File: src/rtl/sd_cmd_sched.sv
// SD CMD-line issue scheduler: NCC gap, PHY issue, response window, retry and done/fail report.
// Optional cumulative retry statistics are enabled by defining SD_CMD_STATS_EN.
module sd_cmd_sched #(
  parameter int unsigned MAX_RETRY = 3,
  parameter int unsigned TIMEOUT   = 1024,
  parameter int unsigned GAP       = 8
) (
  input  logic        iclk,
  input  logic        irst,
  input  logic        istart,
  input  logic [5:0]  iindex,
  input  logic [31:0] iarg,
  output logic        ostart_phy,
  output logic [5:0]  oindex,
  output logic [31:0] oarg,
  input  logic        iphy_tx_done,
  input  logic        iphy_done,
  input  logic        iphy_crc_fail,
  input  logic [31:0] iphy_resp,
  output logic        obusy,
  output logic        odone,
  output logic        ofail,
  output logic [31:0] oresp,
  output logic [1:0]  oattempt,
  output logic [15:0] ostat_retries
);

  localparam int unsigned TW = (TIMEOUT > 1) ? $clog2(TIMEOUT) : 1;
  localparam int unsigned GW = (GAP > 1) ? $clog2(GAP) : 1;
  localparam logic [TW-1:0] TLast = TW'(TIMEOUT - 1);
  localparam logic [GW-1:0] GLast = GW'(GAP - 1);

  typedef enum logic [1:0] {StIdle, StGap, StIssue, StWait} state_e;

  state_e        state_q;
  logic [GW-1:0] gap_cnt_q;
  logic [TW-1:0] tout_cnt_q;

  logic no_resp, no_crc, rsp_good, rsp_bad, tout_hit, win, lose, can_retry;

  always_comb begin
    no_resp   = (oindex == 6'd0) || (oindex == 6'd4) || (oindex == 6'd15);
    // R3 carries no valid CRC7, so the PHY's CRC verdict is meaningless for it
    no_crc    = (oindex == 6'd41);
    rsp_good  = iphy_done && (!iphy_crc_fail || no_crc);
    rsp_bad   = iphy_done && iphy_crc_fail && !no_crc;
    tout_hit  = (tout_cnt_q == TLast);
    win       = (state_q == StWait) && (no_resp ? iphy_tx_done : rsp_good);
    // A good response in the terminal-count cycle still wins over the timeout
    lose      = (state_q == StWait) && !no_resp && !rsp_good && (rsp_bad || tout_hit);
    can_retry = 32'(oattempt) < MAX_RETRY;
  end

  always_ff @(posedge iclk) begin
    if (irst) begin
      state_q    <= StIdle;
      gap_cnt_q  <= '0;
      tout_cnt_q <= '0;
      ostart_phy <= 1'b0;
      oindex     <= '0;
      oarg       <= '0;
      obusy      <= 1'b0;
      odone      <= 1'b0;
      ofail      <= 1'b0;
      oresp      <= '0;
      oattempt   <= '0;
    end else begin
      ostart_phy <= 1'b0;
      odone      <= 1'b0;
      ofail      <= 1'b0;
      unique case (state_q)
        StIdle: begin
          // A request coinciding with the completion pulse is dropped
          if (istart && !odone && !ofail) begin
            state_q   <= StGap;
            gap_cnt_q <= GLast;
            oindex    <= iindex;
            oarg      <= iarg;
            obusy     <= 1'b1;
            oattempt  <= '0;
          end
        end
        StGap: begin
          if (gap_cnt_q == '0) begin
            state_q    <= StIssue;
            ostart_phy <= 1'b1;
          end else begin
            gap_cnt_q <= gap_cnt_q - GW'(1);
          end
        end
        StIssue: begin
          state_q    <= StWait;
          tout_cnt_q <= '0;
        end
        StWait: begin
          if (win) begin
            odone   <= 1'b1;
            obusy   <= 1'b0;
            state_q <= StIdle;
            if (!no_resp) oresp <= iphy_resp;
          end else if (lose) begin
            if (can_retry) begin
              oattempt  <= (oattempt == 2'b11) ? oattempt : oattempt + 2'd1;
              gap_cnt_q <= GLast;
              state_q   <= StGap;
            end else begin
              ofail   <= 1'b1;
              obusy   <= 1'b0;
              state_q <= StIdle;
            end
          end else if (!no_resp) begin
            tout_cnt_q <= tout_cnt_q + TW'(1);
          end
        end
        default: state_q <= StIdle;
      endcase
    end
  end

`ifdef SD_CMD_STATS_EN
  logic [15:0] stat_q;

  always_ff @(posedge iclk) begin
    if (irst) begin
      stat_q <= '0;
    end else if (lose && can_retry && (stat_q != 16'hFFFF)) begin
      stat_q <= stat_q + 16'd1;
    end
  end

  assign ostat_retries = stat_q;
`else
  assign ostat_retries = '0;
`endif

endmodule

File: config.mk
export PLATFORM = ihp-sg13g2
export DESIGN_NAME = sd_cmd_sched
export DESIGN_NICKNAME = d
export VERILOG_FILES = /design/src/rtl/sd_cmd_sched.sv
export SDC_FILE = /design/constraint.sdc
export NUM_CORES = 1
export LEC_CHECK = 0
export BUFFER_PORTS_ARGS = -buffer_cell sg13g2_buf_2
export CAP_MARGIN = 15
export CORE_ASPECT_RATIO = 1.2
export CORE_UTILIZATION = 50
export CTS_CLUSTER_DIAMETER = 150
export CTS_CLUSTER_SIZE = 5
export DETAILED_ROUTE_END_ITERATION = 10
export PLACE_DENSITY = 0.92
export REMOVE_ABC_BUFFERS = 1
export SLEW_MARGIN = 20
export SYNTH_ARGS = -nofsm -noshare
export SYNTH_HDL_FRONTEND = slang
export SYNTH_SLANG_ARGS = --single-unit
File: constraint.sdc
create_clock -name iclk -period 3 [get_ports iclk]
set_clock_uncertainty 0.05 [all_clocks]
set_input_delay 0.6 -clock iclk [delete_from_list [all_inputs] [get_ports iclk]]
set_output_delay 0.6 -clock iclk [all_outputs]
set_load 0.005 [all_outputs]
File: ihp-sg13g2_excerpts/config.mk
# Some lines of ihp-sg13g2/config.mk
# The design's config.mk overrides what is set with ?=.
export DONT_USE_CELLS += \
sg13g2_lgcp_1 \
sg13g2_sighold \
sg13g2_slgcp_1 \
sg13g2_dfrbp_2
export CORE_MARGIN ?= 17.5
export PLACE_DENSITY ?= 0.65
export MIN_ROUTING_LAYER    ?= Metal2
export MAX_ROUTING_LAYER    ?= Metal5
File: ihp-sg13g2_excerpts/tech.lef
# Some lines of ihp-sg13g2/lef/sg13g2_tech.lef
LAYER Metal2
  TYPE ROUTING ;
  DIRECTION VERTICAL ;
  PITCH 0.48 ;
  WIDTH 0.20 ;
END Metal2
LAYER Metal3
  TYPE ROUTING ;
  DIRECTION HORIZONTAL ;
  PITCH 0.42 ;
  WIDTH 0.20 ;
END Metal3
LAYER Metal4
  TYPE ROUTING ;
  DIRECTION VERTICAL ;
  PITCH 0.48 ;
  WIDTH 0.20 ;
END Metal4
LAYER Metal5
  TYPE ROUTING ;
  DIRECTION HORIZONTAL ;
  PITCH 0.42 ;
  WIDTH 0.20 ;
END Metal5
# Some lines of ihp-sg13g2/lef/sg13g2_stdcell.lef
SITE CoreSite
  CLASS CORE ;
  SIZE 0.48 BY 3.78 ;
END CoreSite
File: ihp-sg13g2_excerpts/setRC.tcl
# Some lines of ihp-sg13g2/setRC.tcl
# kohm/um and pF/um, for estimates until the routed wires are extracted.
set_layer_rc -layer Metal2 -resistance 2.53519E-03 -capacitance 1.69121E-04
set_layer_rc -layer Metal3 -resistance 1.54329E-03 -capacitance 1.82832E-04
set_layer_rc -layer Metal4 -resistance 6.31424E-04 -capacitance 1.66454E-04
set_layer_rc -layer Metal5 -resistance 6.84051E-04 -capacitance 8.57431E-05
set_wire_rc -signal -resistance 2.07259E-03 -capacitance 1.73072E-04
set_wire_rc -clock -resistance 2.48603E-03 -capacitance 1.44812E-04
File: ihp-sg13g2_excerpts/cells.lib
/* Excerpt of the cell library that the flow read, with its values unchanged. It holds, for a
   selection of cell families, the type with the most instances after synthesis of the first run. It
   also covers part of the worst setup path after layout of the first run. Delay tables are given
   for some arcs of that path. Further tables are examples, with their first few index points only.
   Everything else is left out. */
/* ihp-sg13g2/lib/sg13g2_stdcell_typ_1p20V_25C.lib */
library (sg13g2_stdcell_typ_1p20V_25C) {
  delay_model : table_lookup;
  capacitive_load_unit (1,pf);
  leakage_power_unit : "1pW";
  time_unit : "1ns";
  voltage_unit : "1V";
  nom_temperature : 25;
  nom_voltage : 1.2;
  operating_conditions (sg13g2_stdcell_typ_1p20V_25C) {
    process : 1;
    temperature : 25;
    voltage : 1.2;
  }
  power_lut_template (POWER_7x7ds1) {
    variable_1 : input_transition_time;
    variable_2 : total_output_net_capacitance;
  }
  lu_table_template (TIMING_DELAY_7x7ds1) {
    variable_1 : input_net_transition;
    variable_2 : total_output_net_capacitance;
  }
  power_lut_template (passive_POWER_7x1ds1) {
    variable_1 : input_transition_time;
  }
  cell (sg13g2_a21oi_1) {
    area : 9.072;
    cell_leakage_power : 114.477;
    pin (Y) {
      direction : "output";
      function : "!((A1*A2)+B1)";
      max_capacitance : 0.3;
    }
    pin (A1) {
      direction : "input";
      capacitance : 0.00301392;
    }
    pin (A2) {
      direction : "input";
      capacitance : 0.00304949;
    }
    pin (B1) {
      direction : "input";
      capacitance : 0.00287829;
    }
  }
  cell (sg13g2_a21oi_2) {
    area : 14.5152;
    pin (Y) {
      direction : "output";
      function : "!((A1*A2)+B1)";
      max_capacitance : 0.6;
      timing () {
        related_pin : "A1";
        timing_sense : negative_unate;
        timing_type : combinational;
        cell_rise (TIMING_DELAY_7x7ds1) {
          index_1 ("0.0186, 0.0966, 0.174, 0.3294, 0.6408, 1.263, 2.5074");
          index_2 ("0.001, 0.0468, 0.078, 0.1296, 0.216, 0.36, 0.6");
          values ( \
            "0.0426892, 0.17852, 0.269002, 0.418546, 0.668609, 1.08553, 1.78121", \
            "0.0672979, 0.210893, 0.301835, 0.45173, 0.702437, 1.11971, 1.81559", \
            "0.0802396, 0.238021, 0.330107, 0.480263, 0.7311, 1.14825, 1.84389", \
            "0.0951889, 0.285704, 0.384, 0.537452, 0.789222, 1.20678, 1.90207", \
            "0.110399, 0.361723, 0.476112, 0.64425, 0.905577, 1.32634, 2.02224", \
            "0.124845, 0.46811, 0.612654, 0.813549, 1.10723, 1.55231, 2.25791", \
            "0.1438, 0.608124, 0.804323, 1.06648, 1.4228, 1.93615, 2.69882" \
          );
        }
      }
    }
    pin (A1) {
      direction : "input";
      capacitance : 0.00581304;
    }
    pin (A2) {
      direction : "input";
      capacitance : 0.00608028;
    }
    pin (B1) {
      direction : "input";
      capacitance : 0.00564011;
    }
  }
  cell (sg13g2_dfrbpq_1) {
    area : 48.9888;
    cell_leakage_power : 510.516;
    pin (Q) {
      direction : "output";
      function : "IQ";
      max_capacitance : 0.3;
    }
    pin (CLK) {
      direction : "input";
      capacitance : 0.00276968;
      internal_power () {
        rise_power (passive_POWER_7x1ds1) {
          index_1 ("0.0186, 0.0966");
          values ( \
            "0.0110468, 0.0106605" \
          );
        }
      }
    }
    pin (D) {
      direction : "input";
      capacitance : 0.00141962;
    }
    pin (RESET_B) {
      direction : "input";
      capacitance : 0.00508666;
    }
    ff (IQ,IQN) {
      clear : "RESET_B'";
      clocked_on : "CLK";
      next_state : "D";
    }
  }
  cell (sg13g2_nand2_1) {
    area : 7.2576;
    cell_leakage_power : 81.2456;
    pin (Y) {
      direction : "output";
      function : "!(A*B)";
      max_capacitance : 0.3;
      timing () {
        related_pin : "B";
        timing_sense : negative_unate;
        timing_type : combinational;
        cell_fall (TIMING_DELAY_7x7ds1) {
          index_1 ("0.0186, 0.0966, 0.174, 0.3294, 0.6408, 1.263, 2.5074");
          index_2 ("0.001, 0.0234, 0.039, 0.0648, 0.108, 0.18, 0.3");
          values ( \
            "0.0350609, 0.128175, 0.191859, 0.297118, 0.473446, 0.766725, 1.25585", \
            "0.0596944, 0.16506, 0.229528, 0.335047, 0.5114, 0.805367, 1.2942", \
            "0.0739712, 0.196359, 0.264002, 0.370969, 0.547623, 0.84148, 1.33094", \
            "0.0923331, 0.247586, 0.323694, 0.43819, 0.618674, 0.913244, 1.40263", \
            "0.116725, 0.327295, 0.421046, 0.55329, 0.750662, 1.05624, 1.54838", \
            "0.151386, 0.445147, 0.56843, 0.735453, 0.970356, 1.31214, 1.83084", \
            "0.202186, 0.606791, 0.781096, 1.00635, 1.30755, 1.72415, 2.31785" \
          );
        }
      }
      internal_power () {
        related_pin : "B";
        rise_power (POWER_7x7ds1) {
          index_1 ("0.0186, 0.0966");
          index_2 ("0.001, 0.0234");
          values ( \
            "0.00191815, 0.00206323", \
            "0.00176814, 0.00192937" \
          );
        }
      }
    }
    pin (A) {
      direction : "input";
      capacitance : 0.00288593;
    }
    pin (B) {
      direction : "input";
      capacitance : 0.00297812;
    }
  }
}
# The excerpt's cells in the synthesized netlist of the first run
[synth_cells_by_type]
columns = ["cell", "n", "total_area_um2"]
rows = [
  ["nand2_1", 158, 1146.7],
  ["dfrbpq_1", 91, 4458.0],
  ["a21oi_1", 85, 771.1],
  ["a21oi_2", 1, 14.5],
  ["other types (30)", 149, 1486.0],
  ["total", 484, 7876.3],
]

# Slew, load and delay along the final worst setup path of the first run
# Extracted parasitics: loads include the wires, and delays are computed at the effective capacitance, not at the whole load.
[layout_launch]
path_kind = "reg2reg"
launch_clk_at_ns = 0.3355
[layout_path_arcs]
columns = ["cell", "arc", "edge_in_out", "input_wire_delay_ns", "input_slew_ns", "output_load_pF", "cell_delay_ns", "out_arrival_ns"]
rows = [
  ["dfrbpq_1", "CLK -> Q", "rise -> rise", 0.0000, 0.0354, 0.0228, 0.2278, 0.5633],
  ["nand4_1", "D -> Y", "rise -> fall", 0.0002, 0.0990, 0.0120, 0.1983, 0.7618],
  ["a21oi_2", "A1 -> Y", "fall -> rise", 0.0002, 0.1673, 0.0467, 0.2346, 0.9966],
  ["nor2_2", "B -> Y", "rise -> fall", 0.0007, 0.2118, 0.0340, 0.1427, 1.1400],
  ["nand3_1", "B -> Y", "fall -> rise", 0.0005, 0.0992, 0.0212, 0.1294, 1.2698],
  ["buf_1", "A -> X", "rise -> rise", 0.0003, 0.1102, 0.0412, 0.2025, 1.4726],
  ["buf_1", "A -> X", "rise -> rise", 0.0006, 0.1731, 0.0353, 0.2033, 1.6765],
  ["buf_1", "A -> X", "rise -> rise", 0.0007, 0.1497, 0.0351, 0.1965, 1.8738],
  ["nand2_1", "B -> Y", "rise -> fall", 0.0003, 0.1490, 0.0049, 0.0897, 1.9637],
  ["a21oi_1", "A2 -> Y", "fall -> rise", 0.0000, 0.0532, 0.0044, 0.0878, 2.0516],
]
[layout_path_end]
arrival_ns = 2.0516
required_time_ns = 3.1545
setup_slack_ns = 1.1028

==> flow_metrics.env, run 1 <==
export IMPL_status="complete, but fails checks"
export IMPL_violations="fanout limit"
export IMPL_ir_drop_v=0.005717
export IMPL_post_drt_wl_per_cell_um=23.84
export IMPL_dr_wl_metal3_mm=6.402
export IMPL_finalHoldViolCount=0
export IMPL_area_growth_syn_to_layout_pct=29.74
export IMPL_layout_commonest_cell="nand2_1"
export IMPL_post_cts_setup_buffers=0
export IMPL_drt_iter0_drc=203
export IMPL_whs_ps=233.3
export IMPL_start_util=0.5067
export IMPL_antenna_cells=0
export IMPL_grt_setup_unrepaired="false"
export IMPL_die_height_um=172.5
export IMPL_setup_tns_ps=0
export IMPL_pre_cts_ws_ps=1137
export IMPL_grt_total_usage=0.09438
export IMPL_cts_root_buffer="buf_4"
export IMPL_grt_overflow=0
export IMPL_cts_hold_buffers=0
export IMPL_yosysUniqueCellTypes=34
export IMPL_crit_path_start_kind="flop"
export IMPL_num_rows=36
export IMPL_layout_common_cells="158 x nand2_1, 151 x buf_2, 91 x dfrbpq_1, 91 x tiehi, 85 x a21oi_1"
export IMPL_worst_r2r_setup_slack_ps=1100
export IMPL_p_sw_mw=0.5934
export IMPL_vias=4128
export IMPL_syn_area_mm2=0.007876
export IMPL_first_global_vias=4087
export IMPL_maxCapViolCount=0
export IMPL_critPathSlowestCell="dfrbpq_1"
export IMPL_core_area_mm2=0.01555
export IMPL_cp_max_fo=8
export IMPL_switching_share=0.2014
export IMPL_grt_max_degree=17
export IMPL_syn_area_per_cell_um2=16.27
export IMPL_cts_tree="done"
export IMPL_drv_slew=0
export IMPL_worstPathCellList="nand4_1, a21oi_2, nor2_2, nand3_1, buf_1, buf_1, buf_1, nand2_1, a21oi_1"
export IMPL_antenna_found_initial=0
export IMPL_ios=168
export IMPL_synth_warnings=1
export IMPL_timing_rr_start="oindex[3]$_SDFFE_PP0P_"
export IMPL_tapCellCount=0
export IMPL_routed_wl_mm=17.97
export IMPL_pwr_share_comb=0.140
export IMPL_dp_hpwl_mm=14.80
export IMPL_metal2Wirelength_mm=10.64
export IMPL_cts_made_buffers=17
export IMPL_power_frac_seq=0.621
export IMPL_hold_path_cell_count=1
export IMPL_synth_seq_cells=91
export IMPL_drv_fanout=1
export IMPL_yosysTopAreaCell="dfrbpq_1"
export IMPL_cts_resized=0
export IMPL_routabilityCongestion=0.5716
export IMPL_die_w_um=149.6
export IMPL_clockBufferDepth=2
export IMPL_endpoint_kind="flop"
export IMPL_startpoint="oindex[3]$_SDFFE_PP0P_"
export IMPL_dieArea_mm2=0.02580
export IMPL_fin_ws_ps=1103
export IMPL_dr_wl_metal4_um=919
export IMPL_cpMostUsedCell="buf_1"
export IMPL_crit_type="flop to flop"
export IMPL_power_density_mw_per_mm2=288.3
export IMPL_nets=827
export IMPL_r2r_cells=9
export IMPL_ys_flop_type="dfrbpq_1"
export IMPL_grt_pass1_wl_mm=27.37
export IMPL_setup_violations=0
export IMPL_synth_top_area_frac=0.5660
export IMPL_r2r_end="oresp[5]$_SDFFE_PP0P_"
export IMPL_cts_sinks=91
export IMPL_worstPathArrival_ps=2050
export IMPL_required_ps=3150
export IMPL_power_total_mw=2.946
export IMPL_hold_path_class="flop to flop"
export IMPL_maxSlewHeadroom=0.9100
export IMPL_clkTransAtPathRegs_ps=40
export IMPL_detail_route_antenna_nets=0
export IMPL_p_int_mw=2.352
export IMPL_via_per_inst=5.475
export IMPL_drive_gt1_frac=0.2334
export IMPL_insertion_delay_ps=340
export IMPL_p_leak_nw=383.9
export IMPL_crit_path_max_incr_delay_ps=230
export IMPL_yosysSeqAreaShare=0.5660
export IMPL_min_period_over_period=0.6324
export IMPL_period_minus_slack_ps=1897
export IMPL_h_tree_depth=4
export IMPL_drc_errors=0
export IMPL_synthCells=484
export IMPL_clkPwrFrac=0.240
export IMPL_synth_area_top_cells="dfrbpq_1 57%, nand2_1 15%, a21oi_1 9.8%, buf_1 3.1%, buf_8 2.4%"
export IMPL_port_buffers=151
export IMPL_max_freq_ghz=0.5271
export IMPL_setup_worst_path_end="oresp[5]$_SDFFE_PP0P_"
export IMPL_tightest_slew_ps=225.7
export IMPL_first_pass_iters=5
critical path: cells and delay by family, from the launching register on:
kind | cells | cell delay, ps
buffers and inverters | 3 | 600
AND/OR/NAND/NOR | 4 | 560
AO/OA/AOI/OAI | 2 | 320
flip-flops | 1 | 230
metrics by stage:
step / cell area (um^2) / utilization / cells
floorplan: 8147 / - / 542
global placement: 9800 / 0.6304 / 732
detailed placement: 9800 / 0.6304 / 732
CTS: 10220 / 0.6573 / 754
global route: 10220 / 0.6573 / 754
finish: 10220 / 0.6573 / 754
sequential cells by signal, indices dropped and copies added (netlist names):
name / flops
oindex: 6
gap_cnt_q: 3
oarg: 32
odone: 1
ofail: 1
obusy: 1
oattempt: 2
ostart_phy: 1
tout_cnt_q: 10
oresp: 32
state_q: 2
cell families after synthesis:
logic type             count (synthesis)  share of synthesized area
flip-flops                            91                     0.5660
XOR/XNOR                               1                   0.001843
other                                  2                   0.001843
AO/OA/AOI/OAI                        107                     0.1272
buffers and inverters                 53                    0.06657
AND/OR/NAND/NOR                      229                     0.2343
multiplexers                           1                   0.002304
cell usage after synthesis, types with 2 or more instances:
library cell  instances
nand2_1             158
dfrbpq_1             91
nand4_1               9
nor3_2                2
buf_4                 2
nor2b_1               9
or2_1                 3
o21ai_1              15
a21oi_1              85
buf_1                34
buf_2                 3
nor3_1                8
a221oi_1              3
a21o_1                2
nor2_1               12
buf_8                 8
and3_1                2
nand2b_1              5
inv_1                 6
nand3_1               7
nor4_1                3
and2_1                5
layer usage:
metal / share of wire / track usage / up-vias
Metal2: 0.59 / 0.2712 / 1860
Metal5: 0.00033 / 0 / -
Metal4: 0.051 / 0.001076 / 2
Metal3: 0.36 / 0.1227 / 172
Metal1: - / - / 2094
area by class of cell:
class | count | area (um^2)
sequential | 91 | 4458
timing repair buffer | 190 | 1653
tie | 107 | 776.6
fill | 794 | 5327
multi-input combinational | 338 | 2879
inverter | 6 | 32.66
clock buffer | 17 | 391.9
clock inverter | 5 | 27.22
power by group through the flow:
| stage | Clock, mW | Combinational, mW | Sequential [mW] |
|---|---|---|---|
| floorplan | 0 | 0.204 | 1.84 |
| global placement | 0 | 0.387 | 1.84 |
| detailed placement | 0 | 0.403 | 1.85 |
| CTS | 0.722 | 0.408 | 1.83 |
| global route | 0.763 | 0.456 | 1.84 |
| finish | 0.706 | 0.412 | 1.83 |
how the worst min path moves through the flow:
stage / to / slack (ps) / startpoint
after global placement: ostart_phy$_SDFF_PP0_ / 210 / gap_cnt_q[2]$_SDFFE_PP0P_
after global routing: ostart_phy$_SDFF_PP0_ / 260 / gap_cnt_q[2]$_SDFFE_PP0P_
final: ostart_phy$_SDFF_PP0_ / 230 / gap_cnt_q[2]$_SDFFE_PP0P_
after CTS: ostart_phy$_SDFF_PP0_ / 230 / gap_cnt_q[2]$_SDFFE_PP0P_
after floorplan: ostart_phy$_SDFF_PP0_ / 200 / gap_cnt_q[2]$_SDFFE_PP0P_
after detailed placement: ostart_phy$_SDFF_PP0_ / 230 / gap_cnt_q[2]$_SDFFE_PP0P_
Note: power is estimated with default switching activity, not from simulation.
==> run 2, diff against run 1 <==
Clock period 3 ns to 1.9 ns, I/O delays scaled along.
==> run 2 against run 1 <==
  * The run still ends with fanout limit unresolved
  * Core utilization rose by 0.23 points
  * Non-clock buffer count grew 5
  * Sequential share of layout area decreased by 0.15 points
  * Critical path depth is 2 lower
  * Flip-flop and latch count unchanged
  * Combinational power increased by 56%
  * Critical path type unchanged
  * Largest power group unchanged
==> flow_metrics.env, run 2 (synthesis results as in run 1) <==
export IMPL_via_per_inst=5.337
export IMPL_clkTransAtPathRegs_ps=30
export IMPL_endpoint_kind="flop"
export IMPL_cts_sinks=91
export IMPL_r2r_cells=7
export IMPL_ios=168
export IMPL_max_freq_ghz=0.6514
export IMPL_grt_total_usage=0.09411
export IMPL_die_w_um=149.6
export IMPL_tapCellCount=0
export IMPL_core_area_mm2=0.01555
export IMPL_area_growth_syn_to_layout_pct=30.20
export IMPL_grt_overflow=0
export IMPL_dieArea_mm2=0.02580
export IMPL_drv_fanout=1
export IMPL_maxCapViolCount=0
export IMPL_cp_max_fo=8
export IMPL_hold_path_cell_count=3
export IMPL_status="complete, but fails checks"
export IMPL_setup_violations=0
export IMPL_clockBufferDepth=2
export IMPL_crit_path_start_kind="flop"
export IMPL_drt_iter0_drc=240
export IMPL_metal2Wirelength_mm=10.41
export IMPL_drc_errors=0
export IMPL_pre_cts_ws_ps=396.0
export IMPL_hold_path_class="input pin to flop"
export IMPL_top_regs="oarg: 32 flops, oresp: 32 flops, tout_cnt_q: 10 flops"
export IMPL_num_rows=36
export IMPL_fin_ws_ps=364.8
export IMPL_layout_common_cells="158 x nand2_1, 151 x buf_2, 91 x dfrbpq_1, 91 x tiehi, 85 x a21oi_1"
export IMPL_crit_type="flop to flop"
export IMPL_antenna_cells=0
export IMPL_die_height_um=172.5
export IMPL_min_period_over_period=0.8080
export IMPL_cts_tree="done"
export IMPL_grt_max_degree=17
export IMPL_required_ps=2060
export IMPL_setup_tns_ps=0
export IMPL_first_global_vias=4049
export IMPL_cts_hold_buffers=0
export IMPL_grt_setup_unrepaired="false"
export IMPL_start_util=0.5067
export IMPL_routed_wl_mm=17.67
export IMPL_ir_drop_v=0.02210
export IMPL_first_pass_iters=4
export IMPL_worstPathArrival_ps=1690
export IMPL_routabilityCongestion=0.5729
export IMPL_tightest_slew_ps=298.7
export IMPL_insertion_delay_ps=340
export IMPL_drv_slew=0
export IMPL_post_cts_setup_buffers=0
export IMPL_grt_pass1_wl_mm=26.86
export IMPL_period_minus_slack_ps=1535
export IMPL_violations="fanout limit"
export IMPL_port_buffers=151
export IMPL_dr_wl_metal3_mm=6.196
export IMPL_power_density_mw_per_mm2=451.9
export IMPL_layout_commonest_cell="nand2_1"
export IMPL_cts_made_buffers=17
export IMPL_h_tree_depth=4
export IMPL_dp_hpwl_mm=14.76
export IMPL_maxSlewHeadroom=0.8809
export IMPL_finalHoldViolCount=0
export IMPL_post_drt_wl_per_cell_um=23.28
export IMPL_p_leak_nw=380.1
export IMPL_cts_root_buffer="buf_4"
export IMPL_antenna_found_initial=0
export IMPL_cts_resized=0
export IMPL_drive_gt1_frac=0.2319
export IMPL_nets=832
export IMPL_vias=4051
export IMPL_dr_wl_metal4_mm=1.065
export IMPL_detail_route_antenna_nets=0
-- run 2: changes by cell type in the layout (fill, tap and decap cells not counted) --
| cell | before | now |
|---|---|---|
| buf_1 | 39 | 44 |
-- run 2: path summary, 6_finish.rpt --
path / slack [ps] / from / endpoint
max: 360 / oindex[1]$_SDFFE_PP0P_ / oresp[5]$_SDFFE_PP0P_
min: 150 / iarg[20] / oarg[20]$_SDFFE_PP0P_
max reg2reg: 360 / oindex[1]$_SDFFE_PP0P_ / oresp[5]$_SDFFE_PP0P_
min reg2reg: 230 / gap_cnt_q[2]$_SDFFE_PP0P_ / ostart_phy$_SDFF_PP0_
-- run 2: final cells by class --
cell class | instances | area [um^2]
multi-input cells | 338 | 2879
tie cells | 107 | 776.6
flip-flops and latches | 91 | 4458
clock buffers | 17 | 391.9
fillers | 787 | 5291
clock inverters | 5 | 27.22
inverters | 6 | 32.66
repair buffers | 195 | 1689
-- run 2: per-stage QoR --
stage | instance area (um^2) | instances | util | hold WS (ps) | power (mW)
6_report | 10260 | 759 | 0.6597 | 154.3 | 4.634
5_1_grt | 10260 | 759 | 0.6597 | 107.9 | 4.825
4_1_cts | 10260 | 759 | 0.6597 | 146.7 | 4.659
3_5_place_dp | 9836 | 737 | 0.6327 | 222.8 | 3.553
3_3_place_gp | 9836 | 737 | 0.6327 | 212.0 | 3.516
2_1_floorplan | 8147 | 542 | - | 198.7 | 3.227
-- run 2: where the power goes --
group	internal, mW	total, mW	switching (mW)
Clock	0.643	1.11	0.462
Sequential	2.81	2.88	0.0705
Combinational	0.260	0.644	0.385
Total	3.72	4.63	0.917
-- run 2: per-layer routing --
metal,share of wire,global-route usage
Metal4,0.060,0.006992
Metal2,0.59,0.2703
Metal5,0,0
Metal3,0.35,0.1179
-- run 2: worst max-delay path, stage by stage (launching register included) --
cell and delay (ps):
dfrbpq_1 230, or3_2 130, a21oi_2 130, nor2_2 170, and3_1 280, buf_1 220
nand2_1 100, a21oi_1 90
==> run 3, diff against run 2 <==
Settings changed: ABC_AREA from default to 1, CORE_UTILIZATION 50 to 46, PLACE_DENSITY 0.92 to 0.89.
Clock period 1.9 ns to 1.4 ns, I/O delays scaled along.
==> run 3 against run 2 <==
  * The flow finishes with violations (fanout limit, setup timing)
  * Critical path depth grew 6
  * Cell count increased by 6.3%
  * Global-route usage decreased by 0.68 points
  * Worst setup slack got worse by 380 ps
  * Hold slack worse by 19 ps
  * First-iteration DRC count is 9.2% lower
  * Design area rose by 7.3%
  * Clock power up 130%
  * Sequential share of layout area is 2.9 points lower
==> flow_metrics.env, run 3 <==
export IMPL_status="complete, but fails checks"
export IMPL_violations="fanout limit, setup timing"
export IMPL_cts_tree="done"
export IMPL_area_growth_syn_to_layout_pct=43.60
export IMPL_die_height_um=176.4
export IMPL_path_delay_family="simple AND/OR/NAND/NOR gates"
export IMPL_place_area_mm2=0.009972
export IMPL_ir_drop_v=0.01905
export IMPL_insertion_delay_ps=290
export IMPL_r2r_cells=13
export IMPL_maxSlewHeadroom=0.9106
export IMPL_grt_overflow=0
export IMPL_power_total_mw=7.232
export IMPL_drv_fanout=1
export IMPL_setup_tns_ps=-35.57
export IMPL_ys_flop_type="dfrbpq_1"
export IMPL_cts_sinks=91
export IMPL_setup_worst_path_end="tout_cnt_q[7]$_SDFFE_PP0P_"
export IMPL_hold_path_class="input pin to flop"
export IMPL_port_buffers=151
export IMPL_period_minus_slack_ps=1414
export IMPL_die_w_um=152.8
export IMPL_cp_max_fo=8
export IMPL_drc_errors=0
export IMPL_yosysSeqAreaShare=0.5815
export IMPL_finalHoldViolCount=0
export IMPL_routed_wl_mm=18.13
export IMPL_nets=880
export IMPL_timing_rr_start="tout_cnt_q[0]$_SDFFE_PP0P_"
export IMPL_post_drt_wl_per_cell_um=22.47
export IMPL_yosysUniqueCellTypes=19
export IMPL_worstPathArrival_ps=1530
export IMPL_via_per_inst=5.216
export IMPL_cpMostUsedCell="nand2_2"
export IMPL_crit_path_max_incr_delay_ps=190
export IMPL_crit_path_start_kind="flop"
export IMPL_top_regs="oarg: 32 flops, oresp: 32 flops, tout_cnt_q: 10 flops"
export IMPL_syn_area_mm2=0.007666
export IMPL_drt_iter0_drc=218
export IMPL_power_density_mw_per_mm2=657.0
export IMPL_p_leak_nw=416.9
export IMPL_synth_common_cells="91 x dfrbpq_1, 91 x inv_1, 86 x a21oi_1"
export IMPL_dp_hpwl_mm=14.14
export IMPL_synth_warnings=1
export IMPL_crit_type="flop to flop"
export IMPL_final_core_util=0.6720
export IMPL_endpoint_kind="flop"
export IMPL_drive_gt1_frac=0.2887
export IMPL_tapCellCount=0
export IMPL_multi_input_area_mm2=0.002466
export IMPL_worstPathCellList="nand2_2, nor3_2, nand3_1, nor3_2, nand3_1, nand2_2, nand2_2, nand2_2, inv_2, nand2_2, buf_8, nand2_1, a21oi_1"
export IMPL_layout_commonest_cell="buf_2"
export IMPL_grt_setup_unrepaired="true"
export IMPL_grt_max_degree=17
export IMPL_synth_top_area_frac=0.5815
export IMPL_first_pass_iters=4
export IMPL_grt_pass1_wl_mm=26.27
export IMPL_clkTransAtPathRegs_ps=30
export IMPL_antenna_found_initial=0
export IMPL_startpoint="tout_cnt_q[0]$_SDFFE_PP0P_"
export IMPL_crit_buf_inv=2
export IMPL_maxCapViolCount=0
export IMPL_dieArea_mm2=0.02696
export IMPL_cts_made_buffers=17
export IMPL_layout_common_cells="169 x buf_2, 95 x inv_1, 91 x tiehi"
export IMPL_tightest_slew_ps=224.2
export IMPL_vias=4209
export IMPL_setup_violations=5
export IMPL_h_tree_depth=4
export IMPL_num_rows=37
export IMPL_drv_slew=0
export IMPL_required_ps=1510
export IMPL_r2r_end="tout_cnt_q[7]$_SDFFE_PP0P_"
export IMPL_pre_cts_ws_ps=-100.7
export IMPL_synthCells=490
export IMPL_core_area_mm2=0.01638
export IMPL_first_global_vias=3890
export IMPL_fillers=763
export IMPL_cts_hold_buffers=0
export IMPL_cts_root_buffer="buf_8"
export IMPL_final_area_mm2=0.01101
export IMPL_max_freq_ghz=0.7074
export IMPL_synth_area_top_cells="dfrbpq_1 58%, a21oi_1 10%, o21ai_1 9.8%, inv_1 6.5%, buf_1 3.8%"
export IMPL_ios=168
export IMPL_start_util=0.4680
export IMPL_final_seq_area_mm2=0.004471
export IMPL_worst_r2r_setup_slack_ps=-10
export IMPL_min_period_over_period=1.010
export IMPL_grt_total_usage=0.08732
export IMPL_cp_depth=13
export IMPL_critPathSlowestCell="dfrbpq_2"
export IMPL_clockBufferDepth=2
export IMPL_yosysTopAreaCell="dfrbpq_1"
export IMPL_antenna_cells=0
export IMPL_synth_seq_cells=91
export IMPL_fin_ws_ps=-13.53
export IMPL_routabilityCongestion=0.5578
export IMPL_detail_route_antenna_nets=0
export IMPL_syn_area_per_cell_um2=15.64
==> run 3: cells by family (layout without fill, tap and decap cells) <==
logic type             count (synthesis)  count (layout)  share of synthesized area
buffers and inverters                133             345                     0.1046
other                                  2             107                   0.001893
and+or+nand+nor                       95              95                     0.1120
AOI/OAI and AO/OA                    169             169                     0.2000
DFF                                   91              91                     0.5815
==> run 3: layout make-up <==
type / count / area share
inverter: 92 / 0.04582
clock buffer: 17 / 0.06807
multi-input combinational: 264 / 0.2240
timing repair buffer: 231 / 0.1830
sequential: 91 / 0.4061
clock inverter: 5 / 0.002472
tie: 107 / 0.07055
==> run 3: worst min-delay path by stage <==
stage / start / to / slack, ps / cells past startpoint
after global placement: oarg[16]$_SDFFE_PP0P_ / oarg[16]$_SDFFE_PP0P_ / 220 / 2
after CTS: iphy_resp[16] / oresp[16]$_SDFFE_PP0P_ / 120 / 3
after floorplan: tout_cnt_q[6]$_SDFFE_PP0P_ / tout_cnt_q[6]$_SDFFE_PP0P_ / 220 / 2
final: irst / tout_cnt_q[6]$_SDFFE_PP0P_ / 130 / 2
after global routing: iarg[18] / oarg[18]$_SDFFE_PP0P_ / 110 / 3
after detailed placement: oarg[17]$_SDFFE_PP0P_ / oarg[17]$_SDFFE_PP0P_ / 230 / 2
==> run 3: routing by layer <==
metal   part of all wire  vias to the layer above  routed length (um)  global-route usage
Metal1                 -                     2155                   -                   -
Metal2              0.57                     1867               10340              0.2524
Metal3              0.36                      180                6528              0.1136
Metal4             0.068                        7                1239            0.001889
Metal5            0.0014                        -                  26                   0
==> run 3: where the power goes <==
group / switching [mW] / internal, mW
clock: 0.778 / 1.72
combinational: 0.461 / 0.359
sequential: 0.0899 / 3.83
==> run 3: worst register-to-register path: stages, from the launching register on <==
cell      delay (ps)
dfrbpq_2         190
nand2_2           70
nor3_2           110
nand3_1          130
nor3_2           130
nand3_1          120
nand2_2           60
nand2_2           60
nand2_2           60
inv_2             40
nand2_2           50
buf_8             90
nand2_1           60
a21oi_1           70
==> run 3: what timing repair did <==
item	4_1_cts	5_1_grt
setup endpoints to repair	33	36
setup buffers	6	14
pin swaps	1	15
gates resized for setup	10	30
hold endpoints to repair	0	0
==> run 3: metrics by stage <==
stage | hold WS (ps) | cells
final | 135.0 | 807
after global routing | 108.1 | 807
after CTS | 116.6 | 794
after detailed placement | 229.7 | 766
after global placement | 222.8 | 766
after floorplan | 221.9 | 554
